===== config.mk =====
export PLATFORM = asap7
export DESIGN_NAME = seq_display
export DESIGN_NICKNAME = d
export VERILOG_FILES = /design/src/rtl/seq_display.sv
export SDC_FILE = /design/constraint.sdc
export NUM_CORES = 1
export LEC_CHECK = 0
export BUFFER_PORTS_ARGS = -buffer_cell BUFx4_ASAP7_75t_R
export CELL_PAD_IN_SITES_DETAIL_PLACEMENT = 0
export CELL_PAD_IN_SITES_GLOBAL_PLACEMENT = 1
export CORE_ASPECT_RATIO = 0.75
export CORE_MARGIN = 2
export CORE_UTILIZATION = 46
export CORNER = BC
export CTS_BUF_LIST = BUFx8_ASAP7_75t_R
export DETAILED_ROUTE_END_ITERATION = 10
export PLACE_DENSITY = 0.8
export SETUP_SLACK_MARGIN = 30.0
export SYNTH_ARGS = -nofsm -noshare
export SYNTH_HDL_FRONTEND = slang
export SYNTH_SLANG_ARGS = --single-unit

===== constraint.sdc =====
# times in ps, capacitances in fF
create_clock -name clk -period 172 [get_ports clk]
set_input_delay 34.4 -clock clk [delete_from_list [all_inputs] [get_ports clk]]
set_output_delay 34.4 -clock clk [all_outputs]
set_load 2 [all_outputs]

===== src/rtl/seq_display.sv =====
// seq_display: plays back a stored sequence of colours on four one-hot LEDs.
//
// A 16-entry, 2-bit colour memory is filled from a free-running 8-bit
// Fibonacci LFSR on new_game. On start the block clears an external sequence
// counter, then for each step lights the colour addressed by seq_idx for
// ON_CYC cycles and keeps the LEDs dark for OFF_CYC cycles. It then samples
// the counter's terminal count during a one-cycle STEP state. After the last
// step it pulses done for one cycle and returns to IDLE.
//
// Counter pulse protocol: cnt_rst is a one-cycle, active-high synchronous
// clear that is high only while in CLR. cnt_en is a one-cycle increment
// request that is high only on the last OFF cycle of each step. The two are
// never high together. The counter has therefore already advanced when STEP
// samples tc and seq_idx. Every output is a register, updated in the same
// clock edge that moves the FSM into the state the output belongs to.
//
// dbg_state exposes the current FSM state encoding.

module seq_display #(
   parameter int         ON_CYC    = 8,
   parameter int         OFF_CYC   = 4,
   parameter logic [7:0] LFSR_SEED = 8'hA5
) (
   input  logic       clk,
   input  logic       R_n,
   input  logic       new_game,
   input  logic       start,
   input  logic [3:0] seq_idx,
   input  logic       tc,
   output logic       cnt_rst,
   output logic       cnt_en,
   output logic [3:0] leds,
   output logic       busy,
   output logic       done,
   output logic [2:0] dbg_state
);

   // The duration counter must span the longest state: ON, OFF or the
   // 16-cycle FILL.
   localparam int MAX_ON_OFF = (ON_CYC > OFF_CYC) ? ON_CYC : OFF_CYC;
   localparam int MAXC       = (MAX_ON_OFF > 16) ? MAX_ON_OFF : 16;
   localparam int CW         = $clog2(MAXC);

   // Terminal values of the duration counter, one per timed state.
   localparam logic [CW-1:0] ON_LAST   = CW'(ON_CYC - 1);
   localparam logic [CW-1:0] OFF_LAST  = CW'(OFF_CYC - 1);
   localparam logic [CW-1:0] FILL_LAST = CW'(15);

   // Value of the counter one cycle before the last OFF cycle. This value is
   // only consulted when OFF lasts at least two cycles.
   localparam logic [CW-1:0] OFF_PRE = CW'((OFF_CYC > 1) ? (OFF_CYC - 2) : 0);

   typedef enum logic [2:0] {
      S_IDLE = 3'd0,
      S_FILL = 3'd1,
      S_CLR  = 3'd2,
      S_ON   = 3'd3,
      S_OFF  = 3'd4,
      S_STEP = 3'd5,
      S_DONE = 3'd6
   } state_t;

   state_t        state;
   logic [CW-1:0] dur;
   logic [7:0]    lfsr;
   logic [1:0]    mem [16];

   assign dbg_state = state;

   // One-hot LED pattern for a 2-bit colour code.
   function automatic logic [3:0] colour(input logic [1:0] c);
      return 4'b0001 << c;
   endfunction

   // Free-running LFSR with taps at bits 7, 5, 4 and 3; it never stops, so
   // the fill contents depend on when new_game arrives.
   always_ff @(posedge clk or negedge R_n) begin
      if (!R_n) begin
         lfsr <= LFSR_SEED;
      end else begin
         lfsr <= {lfsr[6:0], lfsr[7] ^ lfsr[5] ^ lfsr[4] ^ lfsr[3]};
      end
   end

   // Colour memory: cleared on reset, one entry written per FILL cycle.
   always_ff @(posedge clk or negedge R_n) begin
      if (!R_n) begin
         for (int i = 0; i < 16; i++) begin
            mem[i] <= 2'b00;
         end
      end else if (state == S_FILL) begin
         mem[dur[3:0]] <= lfsr[1:0];
      end
   end

   // Playback FSM with registered outputs; the pulse outputs default low.
   always_ff @(posedge clk or negedge R_n) begin
      if (!R_n) begin
         state   <= S_IDLE;
         dur     <= '0;
         cnt_rst <= 1'b0;
         cnt_en  <= 1'b0;
         leds    <= 4'b0000;
         busy    <= 1'b0;
         done    <= 1'b0;
      end else begin
         cnt_rst <= 1'b0;
         cnt_en  <= 1'b0;
         done    <= 1'b0;
         case (state)
            S_IDLE: begin
               leds <= 4'b0000;
               if (new_game) begin
                  state <= S_FILL;
                  dur   <= '0;
                  busy  <= 1'b1;
               end else if (start) begin
                  state   <= S_CLR;
                  cnt_rst <= 1'b1;
                  busy    <= 1'b1;
               end
            end

            S_FILL: begin
               if (dur == FILL_LAST) begin
                  state <= S_IDLE;
                  busy  <= 1'b0;
               end else begin
                  dur <= dur + 1'b1;
               end
            end

            // The counter clears on this edge, so the first step shows entry 0.
            S_CLR: begin
               state <= S_ON;
               dur   <= '0;
               leds  <= colour(mem[4'd0]);
            end

            S_ON: begin
               if (dur == ON_LAST) begin
                  state  <= S_OFF;
                  dur    <= '0;
                  leds   <= 4'b0000;
                  cnt_en <= (OFF_CYC == 1);
               end else begin
                  dur <= dur + 1'b1;
               end
            end

            S_OFF: begin
               if (dur == OFF_LAST) begin
                  state <= S_STEP;
               end else begin
                  dur    <= dur + 1'b1;
                  cnt_en <= (dur == OFF_PRE);
               end
            end

            // The counter has advanced by now, so tc and seq_idx refer to
            // the next step.
            S_STEP: begin
               if (tc) begin
                  state <= S_DONE;
                  done  <= 1'b1;
               end else begin
                  state <= S_ON;
                  dur   <= '0;
                  leds  <= colour(mem[seq_idx]);
               end
            end

            S_DONE: begin
               state <= S_IDLE;
               busy  <= 1'b0;
            end

            default: begin
               state <= S_IDLE;
               leds  <= 4'b0000;
               busy  <= 1'b0;
            end
         endcase
      end
   end

endmodule


## After elaboration in Yosys (flattened, before gate mapping)

Index checks and enable logic that the tools add are counted.

- Flip-flop bits (word level): 55
- Input bits: 9
- Output and inout port bits: 11
- Logic and storage cells: 97

- Add/sub/neg operators: 1
- Order comparisons: 3
- Equality and inequality tests: 18
- Shifts and indexed selects: 2
- Multiplexer cells: 33
- Bitwise operators: 7
- Reduce and logical (&&, ||, !) cells: 9

Operators with widths:

| operator | count |
|---|---|
| 32-bit bitwise mux | 1 |
| 4-bit 2-to-1 mux | 7 |
| 4-bit one-hot mux with 6 select lines | 1 |
| 3-bit 2-to-1 mux | 6 |
| 3-bit one-hot mux with 6 select lines | 1 |
| 4-bit one-hot mux with 4 select lines | 1 |
| 2-bit != test (second input constant) | 6 |
| 5-bit >= comparator (second input constant) | 2 |
| 1-bit 2-to-1 mux | 10 |
| 4-bit inverter with 5-bit output | 2 |
| 3-bit equality test (second input constant) | 3 |
| 2-bit binary-select mux with 4-bit select | 1 |
| 2-bit demux with 4-bit select | 1 |
| 4-bit by 2-bit equality test with 1-bit output (second input constant) | 2 |
| 1-bit by 2-bit << shifter with 4-bit output (first input constant) | 2 |
| 3-bit by 2-bit equality test with 1-bit output (second input constant) | 2 |
| 2-bit 2-to-1 mux | 3 |
| 3-bit AND reduction | 2 |
| 6-bit nonzero test | 1 |
| 5-bit by 1-bit < comparator with 1-bit output (second input constant) | 1 |
| 5-bit AND reduction | 1 |
| 4-bit by 1-bit adder with 4-bit output (second input constant) | 1 |
| 4-bit by 3-bit equality test with 1-bit output (second input constant) | 1 |
| 4-bit equality test (second input constant) | 1 |
| 11 further kinds | 14 |

## Longest topological paths before layout

- Word-level depth: 7
- Mapped depth: 9
- Depth with buffers taken out: 7

## Worst setup path after synthesis

No wires, ideal clock.

- Kind: reg2reg
- Start point: register state[2], in the netlist dbg_state[2]
- End point: register state[0], in the netlist dbg_state[0]
- Library setup time: 15.3 ps
- Data arrival time: 186.1 ps
- Required time: 156.7 ps
- Path slack: -29.4 ps
- Cell stages (with the launch flop): 8
- Buffers on the path: 1
- Period minus slack after synthesis: 201.4 ps
- Path through: DFFASRHQNx1 INVx3 OR3x4 AO21x1 OA211x2 BUFx6f AO21x1 AOI221x1

- Word-level cells in the longest chain between the ends: 3
- Elaborated cells between the ends (all ways): 12
- Those cells by class: eq/ne: 9; mux: 1; reduce/logical: 2

Ends and longest elaborated chain:

| what | line | RTL |
|---|---|---|
| start: declaration | 63 | `state_t state;` |
| start signal: assignment | 99 | `state <= S_IDLE;` |
| start signal: assignment | 114 | `state <= S_FILL;` |
| start signal: assignment | 118 | `state <= S_CLR;` |
| 3-bit equality test, or another cell as far along | 110 | `case (state)` |
| 2-bit != test (no line), or another cell as far along | n/a |  |
| 4-bit AND reduction (no line) | n/a |  |

Several ways; a longest one is shown, not always the timed one.
A chain may end at the register's enable or synchronous reset.

## Worst setup path in the final report

Same ends and word-level chain as after synthesis.

==> run metrics <==
Ant. Diodes=0; vias in the first global route=3037; Worst Path Required=198 ps; GRT Util Overall=6.06%; ratio of cells with drive above 1 in the final layout=43.7%; global-route wire length before repair=1480 µm; post-route setup slack=-25.0 ps; synthesized area=44.6 µm²; CP max FO=7; Tightest Pin Transition=88.7 ps; Crit-path slowest cell=DFFASRHQNx1; Horiz. Die Dim=15.4 µm; Power Dens Cells=37500 mW/mm²; clock-pin slew on the worst setup and hold paths=15 ps; drt drc=0; crit start category=flop; Design Area, Final=59.3 µm²; total number of vias=3279; Non-Filler Instances=511; Adder-Cell Fraction of Synth Area=0%; Top delay family on crit path=compound AO/OA/AOI/OAI gates; Peak VDD IR=22.1 mV; ratio of final minimum period to clock period=115%; Critical Path End Type=flop; Finish-stage setup viols=47; Yosys cell types=39; most frequent cells in the layout=55 x DFFASRHQNx1, 55 x TIEHIx1, 52 x NAND2x1; Final Hold Fails=0; critical path's largest stage delay=43 ps; GRT overflow=0; fin. max-slew vios=0; CP cell instances=BUFx6f, INVx4, OR3x4, AO21x1, OA211x2, AO21x1, AOI221x1; post-synthesis simple-gate area fraction=24.9%; leakage power=35.6 nW; Setup CP Type=reg2reg; drt total wl=925 µm; worst-case headroom to the max-slew limit=72.3%; row count=31; Post-Route Utilization=62.8%; Placed Instances=484; Final Critical Period=197 ps; CTS Buffer Depth=2; Via density=6.42; Detailed Place HPWL=682 µm; RSZ-0062 raised after global routing=true; fmax=5.08 GHz; TritonCTS clock tree=built; P&R area growth vs syn=32.9%; Final #Nets=457; GP Congestion=0.574; DR pass1 iterations=3; Mean Syn Cell Area=0.142 µm²; pin count of the biggest net entering global routing=39; clock root cell=BUFx8; worst path bufs/invs=2; core box area=94.5 µm²; clock latency on the worst-skew pair=39 ps; #FFs+latches synth=55; area fraction in compound gates after synthesis=20.2%; main combinational cell family by area after synthesis=simple AND/OR/NAND/NOR gates; post-synthesis xor/xnor area fraction=1.08%; post-synth top area share=46.7%; max cap viols=0; Arr. time, crit path=223 ps; Die Height=12.5 µm; asr flop ratio synth=100%; top cells by area, synth=DFFASRHQNx1 47%, NAND2x1 13%, OA21x2 8.5%; status=finished with violations; IO Pins=20; Final Skew=3.28 ps; Tightest Hold Check Type=in2async; Syn. warnings=1; Placed Area=54.8 µm²; Clock Sink Count=55; largest area contributor in the synthesized netlist=DFFASRHQNx1; failing checks=setup timing; register area share after synthesis=46.7%; remaining antenna violation count=0; total clock buffers created by CTS=5; die area=193 µm²; most used cell, CP=AO21x1; drt wl/cell=1.81 µm; main flop type after synthesis=DFFASRHQNx1; number of port buffers=19; H-tree levels=2; Iter 0 DRT Violations=58; Initial Util=47.2%; Mapped Cells=314
-- area by class of cell --
cell class,instances,area [µm²]
flip-flops and latches,55,20.8
clock inverters,1,0.0875
clock buffers,7,1.22
well taps,62,1.81
multi-input cells,209,22.2
inverters,38,1.87
repair buffers,84,8.81
fillers,506,35.2
tie cells,55,2.41
-- sequential cells by signal, indices dropped and copies added (netlist names) --
signal,cells
mem,32
lfsr,8
dur,4
leds,4
dbg_state,3
busy,1
cnt_en,1
cnt_rst,1
done,1
-- path summary, 6_finish.rpt --
check | from | to | slack [ps] | cells after the start
setup / recovery | dbg_state[2]$_DFFE_PN0P_ | dbg_state[0]$_DFFE_PN0P_ | -25 | 7
hold / removal | R_n | dbg_state[2]$_DFFE_PN0P_ | 7 | 1
setup reg to reg | dbg_state[2]$_DFFE_PN0P_ | dbg_state[0]$_DFFE_PN0P_ | -25 | 7
hold reg to reg | lfsr[6]$_DFF_PN0_ | lfsr[7]$_DFF_PN1_ | 32 | 1
max in group asynchronous | R_n | mem[8]$_DFFE_PN0P_ | 118 | 2
min in group clk | start | cnt_rst$_DFF_PN0_ | 12 | 2
-- cells in the mapped netlist, types with 3 or more instances --
library cell  instances
NAND2x1              66
DFFASRHQNx1          55
OA21x2               37
INVx1                34
AO21x1               20
NOR2x1               13
AND2x2               11
OR2x2                 9
AND3x1                8
OA211x2               5
OAI21x1               5
BUFx2                 4
BUFx6f                4
OR3x1                 4
AO22x1                3
AO32x1                3
-- metrics by stage --
stage               TNS, ps  power, W  setup slack [ps]  hold slack [ps]
floorplan              -576   0.00145             -29.4             8.61
global placement       -558   0.00170             -22.6             31.0
detailed placement     -577   0.00171             -23.1             31.6
CTS                    -574   0.00220             -20.9             8.89
global route           -886   0.00230             -29.7             8.80
finish                 -679   0.00223             -25.0             7.27
-- logic make-up after synthesis --
kind of cell,after synthesis
AND/OR/NAND/NOR,123
other,1
XOR/XNOR,3
AO/OA/AOI/OAI,83
flip-flops,55
buffers and inverters,49
-- where the power goes --
group          switching, W  leakage [nW]  internal [W]
clock network      0.000160          1.13      0.000188
registers         0.0000918          5.71      0.000522
logic              0.000576          28.7      0.000688
-- per-layer routing --
metal	global-route usage, %	wire [µm]	share of wire, %
M2	14.9	400	43
M3	11.7	424	46
M5	1.27	25	2.7
M7	0	0	0
M6	0	0	0
M4	1.64	74	8.0
-- timing repair --
| action | in CTS | in global routing |
|---|---|---|
| endpoints found under the setup margin | 54 | 57 |
| hold endpoints to repair | 0 | 0 |
| pin swaps | 14 | 8 |
| gates resized for setup | 28 | 12 |
| hold buffers | 0 | 0 |
| setup buffers | 14 | 5 |
No activity file was read; power rests on OpenSTA's default activity.
